**src/rtl/led_chaser_pkg.sv**
```systemverilog
// Shared types and helpers for the running-light generator (led_chaser_n).
package led_chaser_pkg;

  typedef enum logic [1:0] {INIT, RUN, FLASH} state_t;

  localparam logic DIR_UP   = 1'b0;
  localparam logic DIR_DOWN = 1'b1;

  // Step period for a speed level: slower levels repeat the base interval.
  function automatic logic [31:0] calc_period(input logic [31:0] base_ticks,
                                              input logic [31:0] speed_lvl);
    return base_ticks * (speed_lvl + 32'd1);
  endfunction

endpackage

```
**src/rtl/btn_debounce.sv**
```systemverilog
// Active-low button front end: 2-flop sync, optional debounce (LED_CHASER_DEBOUNCE_EN),
// and a one-cycle press pulse on the released->pressed transition of the filtered level.
module btn_debounce #(
  parameter int DB_TICKS = 1_000_000
) (
  input  logic clk,
  input  logic reset,
  input  logic i_btn_n,
  output logic o_press
);

  logic r_sync1;
  logic r_sync2;
  logic r_prev;
  logic r_press;
  logic w_level;

  if (DB_TICKS < 1) begin : g_db_chk
    $error("btn_debounce: DB_TICKS must be >= 1");
  end

  always_ff @(posedge clk) begin
    if (!reset) begin
      r_sync1 <= 1'b1;
      r_sync2 <= 1'b1;
    end else begin
      r_sync1 <= i_btn_n;
      r_sync2 <= r_sync1;
    end
  end

`ifdef LED_CHASER_DEBOUNCE_EN
  localparam int CW = $clog2(DB_TICKS + 1);

  logic [CW-1:0] r_cnt;
  logic          r_stable;

  // The filtered level only follows after DB_TICKS consecutive differing samples.
  always_ff @(posedge clk) begin
    if (!reset) begin
      r_cnt    <= '0;
      r_stable <= 1'b1;
    end else if (r_sync2 == r_stable) begin
      r_cnt <= '0;
    end else if (r_cnt == CW'(DB_TICKS - 1)) begin
      r_stable <= r_sync2;
      r_cnt    <= '0;
    end else begin
      r_cnt <= r_cnt + CW'(1);
    end
  end

  assign w_level = r_stable;
`else
  assign w_level = r_sync2;
`endif

  always_ff @(posedge clk) begin
    if (!reset) begin
      r_prev  <= 1'b1;
      r_press <= 1'b0;
    end else begin
      r_prev  <= w_level;
      r_press <= r_prev & ~w_level;
    end
  end

  assign o_press = r_press;

endmodule

```
**src/rtl/led_chaser_n.sv**
```systemverilog
// N-wide active-low running light with speed ladder, wrap/ping-pong motion and a flash on direction change.
// Buttons pass through btn_debounce; LED_CHASER_DEBOUNCE_EN adds the debounce filter.
module led_chaser_n
  import led_chaser_pkg::*;
#(
  parameter int N_LED        = 4,
  parameter int SPEED_LEVELS = 4,
  parameter int BASE_TICKS   = 25_000_000,
  parameter int FLASH_TICKS  = 12_500_000,
  parameter int DB_TICKS     = 1_000_000
) (
  input  logic                clk,
  input  logic                reset,
  input  logic                btn_dir,
  input  logic                btn_speed,
  input  logic                bounce,
  output logic [N_LED-1:0]    led,
  output logic [$clog2(N_LED)-1:0] pos,
  output logic                dir,
  output logic [((SPEED_LEVELS > 1) ? $clog2(SPEED_LEVELS) : 1)-1:0] speed
);

  localparam int PW = $clog2(N_LED);
  localparam int SW = (SPEED_LEVELS > 1) ? $clog2(SPEED_LEVELS) : 1;
  localparam logic [PW-1:0] POS_LAST   = PW'(N_LED - 1);
  localparam logic [SW-1:0] SPD_LAST   = SW'(SPEED_LEVELS - 1);
  localparam logic [31:0]   FLASH_LAST = 32'(FLASH_TICKS - 1);

  if (N_LED < 2 || SPEED_LEVELS < 1 || BASE_TICKS < 2 || FLASH_TICKS < 1 ||
      (64'(BASE_TICKS) * 64'(SPEED_LEVELS)) >= 64'h1_0000_0000) begin : g_param_chk
    $error("led_chaser_n: illegal parameters (BASE_TICKS*SPEED_LEVELS must fit in 32 bits)");
  end

  state_t          r_state, w_state_nxt;
  logic [N_LED-1:0] r_led, w_led_nxt;
  logic [PW-1:0]   r_pos, w_pos_nxt, w_step_pos;
  logic            r_dir, w_dir_nxt, w_step_dir;
  logic [SW-1:0]   r_speed, w_speed_nxt, w_speed_inc;
  logic [31:0]     r_tick, w_tick_nxt;
  logic [31:0]     r_flash, w_flash_nxt;
  logic [31:0]     w_period;
  logic            w_dir_press;
  logic            w_speed_press;

  btn_debounce #(.DB_TICKS(DB_TICKS)) u_btn_dir (
    .clk     (clk),
    .reset   (reset),
    .i_btn_n (btn_dir),
    .o_press (w_dir_press)
  );

  btn_debounce #(.DB_TICKS(DB_TICKS)) u_btn_speed (
    .clk     (clk),
    .reset   (reset),
    .i_btn_n (btn_speed),
    .o_press (w_speed_press)
  );

  assign w_period    = calc_period(32'(BASE_TICKS), 32'(r_speed));
  assign w_speed_inc = (r_speed == SPD_LAST) ? '0 : r_speed + SW'(1);

  // Ping-pong turns around at an end and moves inward so no LED repeats.
  always_comb begin
    w_step_pos = r_pos;
    w_step_dir = r_dir;
    if (r_dir == DIR_UP) begin
      if (r_pos == POS_LAST) begin
        if (bounce) begin
          w_step_pos = POS_LAST - PW'(1);
          w_step_dir = DIR_DOWN;
        end else begin
          w_step_pos = '0;
        end
      end else begin
        w_step_pos = r_pos + PW'(1);
      end
    end else begin
      if (r_pos == '0) begin
        if (bounce) begin
          w_step_pos = PW'(1);
          w_step_dir = DIR_UP;
        end else begin
          w_step_pos = POS_LAST;
        end
      end else begin
        w_step_pos = r_pos - PW'(1);
      end
    end
  end

  always_comb begin
    w_state_nxt = r_state;
    w_led_nxt   = r_led;
    w_pos_nxt   = r_pos;
    w_dir_nxt   = r_dir;
    w_speed_nxt = r_speed;
    w_tick_nxt  = r_tick;
    w_flash_nxt = r_flash;
    case (r_state)
      INIT: begin
        w_state_nxt = RUN;
        w_led_nxt   = ~(N_LED'(1) << r_pos);
        w_tick_nxt  = '0;
      end
      RUN: begin
        // A direction press discards any step falling due in the same cycle.
        if (w_dir_press) begin
          w_dir_nxt   = ~r_dir;
          w_tick_nxt  = '0;
          w_state_nxt = FLASH;
          w_led_nxt   = '0;
          w_flash_nxt = '0;
        end else if (r_tick == w_period - 32'd1) begin
          w_tick_nxt = '0;
          w_pos_nxt  = w_step_pos;
          w_dir_nxt  = w_step_dir;
          w_led_nxt  = ~(N_LED'(1) << w_step_pos);
        end else begin
          w_tick_nxt = r_tick + 32'd1;
        end
        if (w_speed_press) begin
          w_speed_nxt = w_speed_inc;
          w_tick_nxt  = '0;
        end
      end
      FLASH: begin
        if (r_flash == FLASH_LAST) begin
          w_state_nxt = RUN;
          w_led_nxt   = ~(N_LED'(1) << r_pos);
          w_tick_nxt  = '0;
        end else begin
          w_flash_nxt = r_flash + 32'd1;
        end
        if (w_speed_press) begin
          w_speed_nxt = w_speed_inc;
        end
      end
      default: begin
        w_state_nxt = INIT;
        w_led_nxt   = '1;
      end
    endcase
  end

  always_ff @(posedge clk) begin
    if (!reset) begin
      r_state <= INIT;
      r_led   <= '1;
      r_pos   <= '0;
      r_dir   <= DIR_UP;
      r_speed <= '0;
      r_tick  <= '0;
      r_flash <= '0;
    end else begin
      r_state <= w_state_nxt;
      r_led   <= w_led_nxt;
      r_pos   <= w_pos_nxt;
      r_dir   <= w_dir_nxt;
      r_speed <= w_speed_nxt;
      r_tick  <= w_tick_nxt;
      r_flash <= w_flash_nxt;
    end
  end

  assign led   = r_led;
  assign pos   = r_pos;
  assign dir   = r_dir;
  assign speed = r_speed;

endmodule

```
**config.mk**
```make
export PLATFORM = asap7
export DESIGN_NAME = led_chaser_n
export DESIGN_NICKNAME = d
export VERILOG_FILES = /design/src/rtl/led_chaser_pkg.sv /design/src/rtl/btn_debounce.sv /design/src/rtl/led_chaser_n.sv
export SDC_FILE = /design/constraint.sdc
export NUM_CORES = 1
export LEC_CHECK = 0
export BUFFER_PORTS_ARGS = -buffer_cell BUFx2_ASAP7_75t_R
export CORE_MARGIN = 2.5
export CORE_UTILIZATION = 45
export CORNER = BC
export CTS_CLUSTER_SIZE = 40
export DETAILED_ROUTE_END_ITERATION = 6
export PLACE_DENSITY = 0.66
export SLEW_MARGIN = 20
export SYNTH_ARGS = -nofsm -noshare
export SYNTH_HDL_FRONTEND = slang
export SYNTH_SLANG_ARGS = --single-unit
```
**constraint.sdc**
```tcl
# times in ps, capacitances in fF
create_clock -name clk -period 370 [get_ports clk]
set_clock_uncertainty 15 [all_clocks]
set_input_delay 74 -clock clk [delete_from_list [all_inputs] [get_ports clk]]
set_output_delay 74 -clock clk [all_outputs]
set_load 10 [all_outputs]
```
==> results of run 1 <==
-- flip-flops by register name (all words and copies together) (netlist names) --
register	count
r_flash	32
r_tick	32
led	4
pos	2
r_state	2
speed	2
dir	1
u_btn_dir.o_press	1
u_btn_dir.r_prev	1
u_btn_dir.r_sync1	1
u_btn_dir.r_sync2	1
u_btn_speed.o_press	1
u_btn_speed.r_prev	1
u_btn_speed.r_sync1	1
u_btn_speed.r_sync2	1
-- critical path, delay by kind of cell, from the launching register on --
family,cells,cell delay (ps)
and+or+nand+nor,6,195
xor gates and xnor gates,1,26
DFF,1,49
-- cell usage in the layout (no fill, tap or decap), types with 2 or more instances in the layout --
cell | synthesis | final
AND5x1 | 3 | 3
AOI211x1 | 3 | 3
AO22x1 | 2 | 2
OA211x2 | 13 | 13
AND3x1 | 39 | 39
DFFHQNx1 | 83 | 83
OR5x1 | 7 | 7
OA21x2 | 13 | 13
BUFx4 | 0 | 9
BUFx3 | 3 | 5
OR2x2 | 15 | 15
NOR3x1 | 6 | 6
OR3x1 | 40 | 40
AND2x4 | 2 | 2
OR3x4 | 5 | 5
BUFx2 | 21 | 13
NOR2x1 | 11 | 11
NAND2x1 | 32 | 32
AO21x1 | 35 | 35
OR4x2 | 4 | 4
OAI21x1 | 19 | 19
XOR2x2 | 14 | 14
AND4x1 | 13 | 13
AND2x2 | 27 | 27
XNOR2x2 | 11 | 11
BUFx4f | 0 | 2
INVx1 | 44 | 44
AOI21x1 | 10 | 10
OR4x1 | 12 | 12
BUFx12 | 0 | 5
AO32x1 | 2 | 2
-- worst max path at each step --
stage | startpoint | endpoint | cells after the start
after global placement | speed[0] | r_tick[14] | 7
after global routing | r_tick[0] | r_tick[28] | 7
after detailed placement | speed[0] | r_tick[14] | 7
after floorplan | r_tick[0] | r_tick[28] | 7
after CTS | speed[0] | r_tick[14] | 7
final | r_tick[0] | r_tick[28] | 7
-- routing by layer --
layer,track usage (%),vias up
M1,-,1754
M2,11.2,2328
M3,9.29,165
M4,1.87,23
M5,1.68,0
M6,0,0
M7,0,-
-- cells by family (layout without fill, tap and decap cells) --
logic type             after synthesis  count (layout)
AO/OA/AOI/OAI                      102             102
flip-flops                          83              83
AND/OR/NAND/NOR                    219             219
buffers and inverters               70              80
XOR/XNOR                            26              26
-- where the power goes --
group | switching [mW] | internal, mW
combinational | 0.0209 | 0.0122
sequential | 0.00340 | 0.339
clock | 0.120 | 0.179
-- cell usage after synthesis, types with 2 or more instances --
master / number
BUFx2: 21
AND5x1: 3
NAND2x1: 32
OA21x2: 13
OR4x2: 4
OA211x2: 13
XOR2x2: 14
AND2x4: 2
OR4x1: 12
AO22x1: 2
XNOR2x2: 11
AND3x1: 39
INVx1: 44
AO32x1: 2
BUFx3: 3
OR3x1: 40
OAI21x1: 19
AND4x1: 13
AND2x2: 27
OR3x4: 5
NOR2x1: 11
OR2x2: 15
AOI211x1: 3
AOI21x1: 10
OR5x1: 7
DFFHQNx1: 83
NOR3x1: 6
AO21x1: 35
-- metrics by stage --
step | power [mW] | hold slack [ps] | util, %
floorplan | 0.384 | 15.4 | -
global placement | 0.388 | 16.0 | 48.1
detailed placement | 0.388 | 15.9 | 48.1
CTS | 0.676 | 16.3 | 49.9
global route | 0.689 | 17.1 | 50.1
finish | 0.675 | 16.2 | 50.1
-- cell type report --
class | instances | area (um^2) | share of cell area [%]
clock buffers | 16 | 2.52 | 3.65
flip-flops and latches | 83 | 24.2 | 35.1
multi-input cells | 347 | 36.2 | 52.4
inverters | 45 | 1.98 | 2.87
repair buffers | 19 | 1.62 | 2.34
well taps | 86 | 2.51 | 3.63
==> impl_metrics.prom, run 1 <==
# TYPE chip_impl_metric gauge
chip_impl_metric{name="clock.fmax",unit="MHz"} 3390
chip_impl_metric{name="final-instance-count-excl-fill",unit=""} 596
chip_impl_metric{name="detailed_place.area",unit="um^2"} 66.3
chip_impl_metric{name="synthesis.area",unit="um^2"} 64.3
chip_impl_info{name="crit-reg2reg-capture",value="r_tick[28]"} 1
chip_impl_metric{name="grt_pass1_vias",unit=""} 3971
chip_impl_metric{name="grt_overflow",unit=""} 0
chip_impl_metric{name="worst_margin_pin_slew",unit="ps"} 106
chip_impl_metric{name="nets",unit=""} 510
chip_impl_metric{name="finalSetupViolCount",unit=""} 0
chip_impl_metric{name="io_pins",unit=""} 14
chip_impl_metric{name="design_area",unit="um^2"} 69.1
chip_impl_metric{name="post_placement_worst_setup_slack",unit="ps"} 59.3
chip_impl_info{name="top_layer",value="M5"} 1
chip_impl_metric{name="post_synthesis_cell_type_count",unit=""} 39
chip_impl_metric{name="num_rows",unit=""} 43
chip_impl_info{name="worst_hold_path.endpoint",value="u_btn_speed.r_sync2"} 1
chip_impl_info{name="synth_comb_area_leader",value="simple AND/OR/NAND/NOR gates"} 1
chip_impl_metric{name="dr_wl_m3",unit="um"} 540
chip_impl_metric{name="clk_transition_reported_paths",unit="ps"} 19
chip_impl_metric{name="cts.path.max_buffers",unit=""} 2
chip_impl_metric{name="fp.dieW",unit="um"} 17.0
chip_impl_metric{name="die_area",unit="um^2"} 288
chip_impl_metric{name="cp.arrival",unit="ps"} 322
chip_impl_info{name="timing_worst_setup_path_type",value="reg -> reg"} 1
chip_impl_metric{name="min_period_over_period",unit="%"} 79.6
chip_impl_metric{name="postRouteAntennaNets",unit=""} 0
chip_impl_metric{name="ys.warnings.count",unit=""} 1
chip_impl_metric{name="dr_total_vias",unit=""} 4270
chip_impl_metric{name="synth_adder_area_share",unit="%"} 0
chip_impl_metric{name="grt_max_degree",unit=""} 31
chip_impl_metric{name="detailedRoute.firstPassIterationCount",unit=""} 4
chip_impl_metric{name="fp.coreArea",unit="um^2"} 138
chip_impl_metric{name="dr.first_iter.drc_count",unit=""} 115
chip_impl_metric{name="r2r_setup_slack",unit="ps"} 75
chip_impl_metric{name="vdd_ir_drop_max",unit="V"} 0.00295
chip_impl_info{name="cts_tree",value="done"} 1
chip_impl_metric{name="pwr_density_cell",unit="nW/um^2"} 9780
chip_impl_info{name="status",value="finished, final reports clean"} 1
chip_impl_metric{name="simple_gate_share_of_the_synthesized_area",unit="%"} 32.4
chip_impl_metric{name="synth_nets",unit=""} 505
chip_impl_metric{name="ff2ff_path_depth",unit=""} 7
chip_impl_metric{name="synth-seq-area-share",unit="%"} 37.6
chip_impl_info{name="timing.critical_path.from_type",value="register"} 1
chip_impl_metric{name="power_leakage",unit="nW"} 44.3
chip_impl_info{name="cts_root_buffer",value="BUFx4"} 1
chip_impl_metric{name="setup_tns",unit="ps"} 0
chip_impl_metric{name="xor_xnor_cell_area_share_of_the_yosys_netlist",unit="%"} 6.50
chip_impl_metric{name="route.m4.wl",unit="um"} 84
chip_impl_metric{name="grt_pass1_wl",unit="um"} 1870
chip_impl_metric{name="detail_route.drc_violations",unit=""} 0
chip_impl_metric{name="cts-buffers-inserted",unit=""} 9
chip_impl_metric{name="route.detailed.vias_per_inst",unit=""} 7.16
chip_impl_metric{name="detail_route.wirelength",unit="um"} 1140
chip_impl_metric{name="portBuffers",unit=""} 13
chip_impl_metric{name="gp_congestion",unit=""} 0.560
chip_impl_metric{name="cts.htree.levels",unit=""} 3
chip_impl_metric{name="critPathRequiredTime",unit="ps"} 397
chip_impl_metric{name="hold_buffers",unit=""} 0
chip_impl_metric{name="post-route-worst-setup-slack",unit="ps"} 75.3
chip_impl_metric{name="filler_cell_count",unit=""} 717
chip_impl_metric{name="timing.max_cap.violations",unit=""} 0
chip_impl_info{name="synth_ff_type",value="DFFHQNx1"} 1
chip_impl_info{name="rsz_0062_raised_after_global_routing",value="false"} 1
chip_impl_metric{name="timing.slew.headroom",unit="%"} 67.0
chip_impl_metric{name="finalCriticalPeriod",unit="ps"} 295
chip_impl_metric{name="postCtsSetupBuffers",unit=""} 0
chip_impl_metric{name="initial_utilization",unit="%"} 46.6
chip_impl_metric{name="min_delay_path_depth",unit=""} 1
chip_impl_metric{name="postSynthCellCount",unit=""} 500
chip_impl_metric{name="grt.total_usage",unit="%"} 4.92
chip_impl_metric{name="synth_compound_gate_area_share",unit="%"} 17.4
chip_impl_info{name="worst_hold_startpoint",value="u_btn_speed.r_sync1"} 1
chip_impl_metric{name="die-height",unit="um"} 17.0
chip_impl_info{name="post-synth-top-area-cell",value="DFFHQNx1"} 1
chip_impl_metric{name="synthesis.area_per_instance",unit="um^2"} 0.129
chip_impl_info{name="worst_hold_check_path_type",value="reg -> reg"} 1
chip_impl_metric{name="clock_sink_count",unit=""} 83
chip_impl_metric{name="critical-path-max-stage-delay",unit="ps"} 50
chip_impl_metric{name="detail_route.wirelength.m2",unit="um"} 488
chip_impl_metric{name="synth-seq-cells",unit=""} 83
chip_impl_metric{name="antenna_cells_inserted",unit=""} 0
chip_impl_metric{name="post-place-cells",unit=""} 579
chip_impl_metric{name="final-max-slew-violation-count",unit=""} 0
chip_impl_metric{name="final_layout_size_suffix_gt1_share",unit="%"} 28.4
chip_impl_metric{name="cts.repair.resized",unit=""} 0
chip_impl_info{name="cp_endpoint_kind",value="register"} 1
chip_impl_info{name="critical_path.cell_chain",value="OR4x2, OR5x2, OR3x2, OR2x6, OR5x1, XOR2x2, AND2x4"} 1
chip_impl_info{name="r2r_start",value="r_tick[0]"} 1
chip_impl_metric{name="routed_wire_length_per_instance",unit="um"} 1.91
chip_impl_metric{name="hpwlAfterDp",unit="um"} 814
chip_impl_metric{name="synthDominantCellAreaShare",unit="%"} 37.6
chip_impl_metric{name="hold_violation_total_from_the_final_report",unit=""} 0
chip_impl_metric{name="areaGrowthSynthToFinish",unit="%"} 7.32
chip_impl_metric{name="clock_latency",unit="ps"} 50
chip_impl_info{name="synth_area_leaders",value="DFFHQNx1 38%, OR3x1 5.4%, AND3x1 5.3%"} 1
chip_impl_metric{name="crit_fanout",unit=""} 7
chip_impl_info{name="slowest_cell_on_the_critical_path",value="OR5x2"} 1
chip_impl_metric{name="asyncSetResetFlopFracSynth",unit="%"} 0
No activity file was read; power rests on OpenSTA's default activity.
==> run 2: changes to the inputs <==
- PLACE_DENSITY: 0.66 -> 0.68
- clock period: 370 -> 250 ps (I/O delays scaled with it)
==> run 2 against run 1 <==
Cell count up 17%; power up 36%; the run now ends with setup timing unresolved; maximum frequency up 14%; wire length up 6.1%; largest power group unchanged; first-iteration DRC count down 6.1%; critical path depth up 1; non-clock buffer count up 101; die area unchanged; setup slack worse by 84 ps.
==> impl_metrics.prom, run 2 (synthesis results as in run 1) <==
# TYPE chip_impl_metric gauge
chip_impl_info{name="status",value="finished with violations"} 1
chip_impl_info{name="failed_checks",value="setup timing"} 1
chip_impl_metric{name="areaGrowthSynthToFinish",unit="%"} 20.6
chip_impl_metric{name="grt_pass1_vias",unit=""} 4375
chip_impl_metric{name="nets",unit=""} 611
chip_impl_metric{name="grt_overflow",unit=""} 0
chip_impl_metric{name="filler_cell_count",unit=""} 686
chip_impl_info{name="r2r_start",value="r_flash[4]"} 1
chip_impl_metric{name="final-max-slew-violation-count",unit=""} 0
chip_impl_metric{name="portBuffers",unit=""} 13
chip_impl_info{name="rsz_0062_raised_after_global_routing",value="true"} 1
chip_impl_metric{name="route.detailed.vias_per_inst",unit=""} 6.83
chip_impl_metric{name="hold_violation_total_from_the_final_report",unit=""} 0
chip_impl_metric{name="post-place-cells",unit=""} 665
chip_impl_metric{name="multi_input_comb_area",unit="um^2"} 36.3
chip_impl_metric{name="vdd_ir_drop_max",unit="V"} 0.00430
chip_impl_metric{name="clock_sink_count",unit=""} 83
chip_impl_metric{name="detailedRoute.firstPassIterationCount",unit=""} 3
chip_impl_metric{name="critPathBufInv",unit=""} 2
chip_impl_metric{name="grt_pass1_wl",unit="um"} 1960
chip_impl_info{name="critical_path.cell_chain",value="OR5x1, INVx1, AND4x1, AOI21x1, BUFx6f, OR3x4, XOR2x2, AND2x4"} 1
chip_impl_metric{name="detailed_place.area",unit="um^2"} 74.2
chip_impl_metric{name="gp_congestion",unit=""} 0.555
chip_impl_metric{name="finalCriticalPeriod",unit="ps"} 259
chip_impl_metric{name="initial_utilization",unit="%"} 46.6
chip_impl_metric{name="finalHoldWorstSlack",unit="ps"} 9.31
chip_impl_info{name="cts_tree",value="done"} 1
chip_impl_metric{name="detail_route.wirelength",unit="um"} 1210
chip_impl_metric{name="post_placement_worst_setup_slack",unit="ps"} -15.1
chip_impl_metric{name="io_pins",unit=""} 14
chip_impl_metric{name="min_delay_path_depth",unit=""} 3
chip_impl_metric{name="area.sequential",unit="um^2"} 24.2
chip_impl_metric{name="hpwlAfterDp",unit="um"} 922
chip_impl_metric{name="final-instance-count-excl-fill",unit=""} 696
chip_impl_metric{name="finalSetupViolCount",unit=""} 22
chip_impl_metric{name="clk_transition_reported_paths",unit="ps"} 19
chip_impl_metric{name="min_period_over_period",unit="%"} 104
chip_impl_info{name="slowest_cell_on_the_critical_path",value="OR5x1"} 1
chip_impl_metric{name="grt_max_degree",unit=""} 18
chip_impl_metric{name="pwr_density_cell",unit="nW/um^2"} 11800
chip_impl_metric{name="die-height",unit="um"} 17.0
chip_impl_info{name="timing_worst_setup_path_type",value="reg -> reg"} 1
chip_impl_metric{name="power",unit="mW"} 0.916
chip_impl_metric{name="cts.htree.levels",unit=""} 3
chip_impl_metric{name="dr_total_vias",unit=""} 4753
chip_impl_metric{name="num_rows",unit=""} 43
chip_impl_metric{name="detail_route.drc_violations",unit=""} 0
chip_impl_metric{name="cts.path.max_buffers",unit=""} 2
chip_impl_metric{name="timing.max_cap.violations",unit=""} 0
chip_impl_metric{name="fp.coreArea",unit="um^2"} 138
chip_impl_info{name="worst_hold_startpoint",value="reset"} 1
chip_impl_info{name="worst_hold_path.endpoint",value="u_btn_speed.r_sync2"} 1
chip_impl_metric{name="fp.dieW",unit="um"} 17.0
chip_impl_metric{name="setup_tns",unit="ps"} -104
chip_impl_metric{name="design_area",unit="um^2"} 77.6
chip_impl_metric{name="final_layout_size_suffix_gt1_share",unit="%"} 41.5
chip_impl_metric{name="routed_wire_length_per_instance",unit="um"} 1.73
chip_impl_metric{name="grt.total_usage",unit="%"} 5.13
chip_impl_info{name="critical_path.top_delay_family",value="simple AND/OR/NAND/NOR gates"} 1
chip_impl_metric{name="antenna_cells_inserted",unit=""} 0
chip_impl_info{name="cts_root_buffer",value="BUFx4"} 1
chip_impl_metric{name="clock.fmax",unit="MHz"} 3860
chip_impl_metric{name="worst_margin_pin_slew",unit="ps"} 72.6
chip_impl_info{name="layout_common_cells",value="96 x BUFx3, 82 x DFFHQNx1, 43 x INVx1"} 1
chip_impl_metric{name="die_area",unit="um^2"} 288
chip_impl_info{name="cp_endpoint_kind",value="register"} 1
chip_impl_metric{name="crit_fanout",unit=""} 7
chip_impl_metric{name="dr.first_iter.drc_count",unit=""} 108
chip_impl_metric{name="power_leakage",unit="nW"} 58.4
chip_impl_metric{name="post-route-worst-setup-slack",unit="ps"} -8.88
chip_impl_metric{name="fin_util",unit="%"} 56.2
chip_impl_metric{name="ff2ff_path_depth",unit=""} 8
chip_impl_info{name="leading_cell_type_in_the_layout_fill_and_taps_excluded",value="BUFx3"} 1
chip_impl_metric{name="r2r_setup_slack",unit="ps"} -9
chip_impl_info{name="timing.critical_path.from_type",value="register"} 1
chip_impl_metric{name="timing.slew.headroom",unit="%"} 77.3
chip_impl_metric{name="postRouteAntennaNets",unit=""} 0
chip_impl_metric{name="critPathRequiredTime",unit="ps"} 276
chip_impl_info{name="crit-reg2reg-capture",value="r_tick[20]"} 1
chip_impl_metric{name="clock_latency",unit="ps"} 48
chip_impl_metric{name="cp.arrival",unit="ps"} 285
chip_impl_metric{name="cts-buffers-inserted",unit=""} 9
chip_impl_info{name="worst_hold_check_path_type",value="in -> reg"} 1
chip_impl_metric{name="critical-path-max-stage-delay",unit="ps"} 44
==> run 2: cell types whose count changed in the layout (fill, tap and decap cells not counted), moves of 4 or more <==
cell / previous run / this run
BUFx12: 5 / 1
AO21x2: 0 / 6
BUFx2: 13 / 18
BUFx3: 5 / 96
AO21x1: 35 / 29
BUFx6f: 0 / 6
==> run 2: repair_timing <==
item                                    CTS  global route
pin swaps                                16             5
setup buffers                             7             5
hold endpoints to repair                  3             0
resized for setup                         2             4
cloned                                    1             0
endpoints found under the setup margin   32            38
hold buffers                              3             0
==> run 2: layout make-up <==
class,count,area share (%)
flip-flops and latches,83,31.2
inverters,45,2.61
well taps,86,3.23
repair buffers,120,13.7
clock buffers,12,2.14
multi-input cells,347,46.8
clock inverters,3,0.282
==> run 2: worst min-delay path, stage by stage <==
cell and delay [ps]:
BUFx2 11, BUFx2 17, NAND2x1 7
==> run 2: where the power goes <==
group	internal, mW	total [mW]	switching, mW	leakage (nW)
Clock	0.177	0.351	0.174	1.56
Sequential	0.503	0.506	0.00331	13.4
Combinational	0.0238	0.0583	0.0344	43.5
Total	0.704	0.916	0.212	58.4
==> run 2: how the worst max path moves through the flow <==
stage / start / end / slack [ps] / cells after the start
floorplan: r_tick[0] / r_tick[28] / -38 / 7
global placement: r_tick[3] / r_tick[28] / -13 / 7
detailed placement: r_flash[4] / r_tick[28] / -15 / 8
CTS: r_tick[3] / r_tick[28] / -10 / 7
global route: r_flash[3] / r_tick[20] / -16 / 8
finish: r_flash[4] / r_tick[20] / -9 / 8
==> run 2: metal layers <==
| metal | global-route usage (%) | vias to the layer above | wire length (um) |
|---|---|---|---|
| M1 | - | 1955 | - |
| M2 | 12.3 | 2607 | 531 |
| M3 | 10.1 | 172 | 584 |
| M4 | 0.961 | 19 | 69 |
| M5 | 1.44 | 0 | 20 |
| M6 | 0 | 0 | 0 |
| M7 | 0 | - | 0 |
==> run 3: changes to the inputs <==
- CTS_CLUSTER_DIAMETER: default -> 15
- HOLD_SLACK_MARGIN: default -> 15.0
==> run 3 against run 2 <==
The flow still finishes with violations (setup timing); clock power about the same; power about the same; die area unchanged; setup slack worse by 0.63 ps; cell area up 0.28%; sequential share of layout area down 0.088 points; largest power group unchanged; critical path type unchanged; critical path depth unchanged; flip-flop and latch count unchanged; core utilization up 0.16 points; global-route usage about the same; maximum frequency down 0.24%; non-clock buffer count up 3.
==> impl_metrics.prom, run 3 (synthesis results as in run 1) <==
# TYPE chip_impl_metric gauge
chip_impl_metric{name="post-place-cells",unit=""} 665
chip_impl_metric{name="grt_overflow",unit=""} 0
chip_impl_metric{name="nets",unit=""} 614
chip_impl_metric{name="final-max-slew-violation-count",unit=""} 0
chip_impl_metric{name="grt_max_degree",unit=""} 18
chip_impl_metric{name="cts.htree.levels",unit=""} 3
chip_impl_metric{name="clock.fmax",unit="MHz"} 3850
chip_impl_metric{name="timing.max_cap.violations",unit=""} 0
chip_impl_metric{name="filler_cell_count",unit=""} 684
chip_impl_metric{name="clock_sink_count",unit=""} 83
chip_impl_metric{name="critPathRequiredTime",unit="ps"} 276
chip_impl_metric{name="routed_wire_length_per_instance",unit="um"} 1.73
chip_impl_metric{name="grt_pass1_vias",unit=""} 4386
chip_impl_metric{name="cts.path.max_buffers",unit=""} 2
chip_impl_metric{name="detail_route.drc_violations",unit=""} 0
chip_impl_metric{name="vdd_ir_drop_max",unit="V"} 0.00433
chip_impl_metric{name="dr_total_vias",unit=""} 4780
chip_impl_metric{name="hold_violation_total_from_the_final_report",unit=""} 0
chip_impl_metric{name="min_period_over_period",unit="%"} 104
chip_impl_info{name="cts_tree",value="done"} 1
chip_impl_metric{name="initial_utilization",unit="%"} 46.6
chip_impl_metric{name="detailedRoute.firstPassIterationCount",unit=""} 4
chip_impl_metric{name="dr.first_iter.drc_count",unit=""} 96
chip_impl_metric{name="fp.coreArea",unit="um^2"} 138
chip_impl_metric{name="clock_latency",unit="ps"} 48
chip_impl_info{name="worst_hold_check_path_type",value="reg -> reg"} 1
chip_impl_metric{name="gp_congestion",unit=""} 0.555
chip_impl_metric{name="fp.dieW",unit="um"} 17.0
chip_impl_metric{name="finalSetupViolCount",unit=""} 22
chip_impl_metric{name="hpwlAfterDp",unit="um"} 922
chip_impl_metric{name="grt.total_usage",unit="%"} 5.14
chip_impl_info{name="cts_root_buffer",value="BUFx4"} 1
chip_impl_metric{name="timing.slew.headroom",unit="%"} 77.4
chip_impl_metric{name="crit_fanout",unit=""} 7
chip_impl_metric{name="die-height",unit="um"} 17.0
chip_impl_metric{name="grt_pass1_wl",unit="um"} 1970
chip_impl_metric{name="die_area",unit="um^2"} 288
chip_impl_metric{name="cp.arrival",unit="ps"} 286
chip_impl_info{name="timing_worst_setup_path_type",value="reg -> reg"} 1
chip_impl_metric{name="io_pins",unit=""} 14
chip_impl_metric{name="areaGrowthSynthToFinish",unit="%"} 20.9
chip_impl_info{name="timing.critical_path.from_type",value="register"} 1
chip_impl_metric{name="power_leakage",unit="nW"} 58.5
chip_impl_metric{name="worst_margin_pin_slew",unit="ps"} 72.3
chip_impl_info{name="failed_checks",value="setup timing"} 1
chip_impl_info{name="cp_endpoint_kind",value="register"} 1
chip_impl_metric{name="post-route-worst-setup-slack",unit="ps"} -9.50
chip_impl_metric{name="post_placement_worst_setup_slack",unit="ps"} -15.1
chip_impl_info{name="rsz_0062_raised_after_global_routing",value="true"} 1
chip_impl_metric{name="detail_route.wirelength",unit="um"} 1210
chip_impl_metric{name="cts-buffers-inserted",unit=""} 9
chip_impl_metric{name="finalCriticalPeriod",unit="ps"} 260
chip_impl_metric{name="pwr_density_cell",unit="nW/um^2"} 11800
chip_impl_metric{name="antenna_cells_inserted",unit=""} 0
chip_impl_metric{name="clk_transition_reported_paths",unit="ps"} 19
chip_impl_metric{name="postRouteAntennaNets",unit=""} 0
chip_impl_metric{name="portBuffers",unit=""} 13
chip_impl_metric{name="route.detailed.vias_per_inst",unit=""} 6.84
chip_impl_metric{name="final-instance-count-excl-fill",unit=""} 699
chip_impl_info{name="layout_common_cells",value="96 x BUFx3, 82 x DFFHQNx1, 43 x INVx1"} 1
chip_impl_info{name="status",value="finished with violations"} 1
chip_impl_metric{name="num_rows",unit=""} 43
chip_impl_metric{name="final_layout_size_suffix_gt1_share",unit="%"} 41.8
chip_impl_info{name="leading_cell_type_in_the_layout_fill_and_taps_excluded",value="BUFx3"} 1
==> run 3: cell count changes in the layout (fill, tap and decap cells not counted) <==
cell | previous run | this run
BUFx2 | 18 | 21
==> run 3: area by class of cell <==
class / count / area, um^2 / area share, %
clock buffer: 12 / 1.66 / 2.14
clock inverter: 3 / 0.219 / 0.281
inverter: 45 / 2.03 / 2.61
multi-input combinational: 347 / 36.3 / 46.7
sequential: 83 / 24.2 / 31.1
tap: 86 / 2.51 / 3.22
timing repair buffer: 123 / 10.8 / 13.9
==> run 3: critical path, stage by stage, from the launching register on <==
cell and delay, ps:
DFFHQNx1 39, OR5x1 44, INVx1 10, AND4x1 28
AOI21x1 21, BUFx6f 22, OR3x4 32, XOR2x2 25
AND2x4 13
==> run 3: per-stage QoR <==
step	power [mW]	setup TNS [ps]	hold slack [ps]	utilization [%]	cell area (um^2)
3_5_place_dp	0.581	-207	15.6	53.8	74.2
2_1_floorplan	0.569	-290	15.4	-	64.5
3_3_place_gp	0.581	-137	15.5	53.8	74.2
6_report	0.917	-115	15.1	56.4	77.8
4_1_cts	0.922	-104	15.7	56.0	77.3
5_1_grt	0.939	-281	16.4	56.4	77.8
==> run 3: metal layers <==
metal,track usage (%),vias to the layer above,wire length (um)
M1,-,1961,-
M2,12.3,2635,535
M3,10.1,165,584
M4,0.961,19,66
M5,1.44,0,20
M6,0,0,0
M7,0,-,0
==> run 3: final timing paths <==
| kind | start | to | slack, ps | cells after the start |
|---|---|---|---|---|
| hold reg to reg | u_btn_dir.r_sync1 | u_btn_dir.r_sync2 | 15 | 1 |
| hold / removal | u_btn_dir.r_sync1 | u_btn_dir.r_sync2 | 15 | 1 |
| setup reg to reg | r_flash[4] | r_tick[20] | -10 | 8 |
| setup / recovery | r_flash[4] | r_tick[20] | -10 | 8 |
==> run 3: timing repair <==
action,4_1_cts,5_1_grt
cloned,1,0
hold endpoints to repair,3,0
pin swaps,16,5
gates resized for setup,2,4
setup buffers,7,5
setup endpoints to repair,32,38
hold buffers,6,0
==> run 3: report_power, final <==
group / switching [mW] / total [mW] / internal (mW)
combinational: 0.0345 / 0.0592 / 0.0246
sequential: 0.00330 / 0.506 / 0.503
clock: 0.174 / 0.351 / 0.177
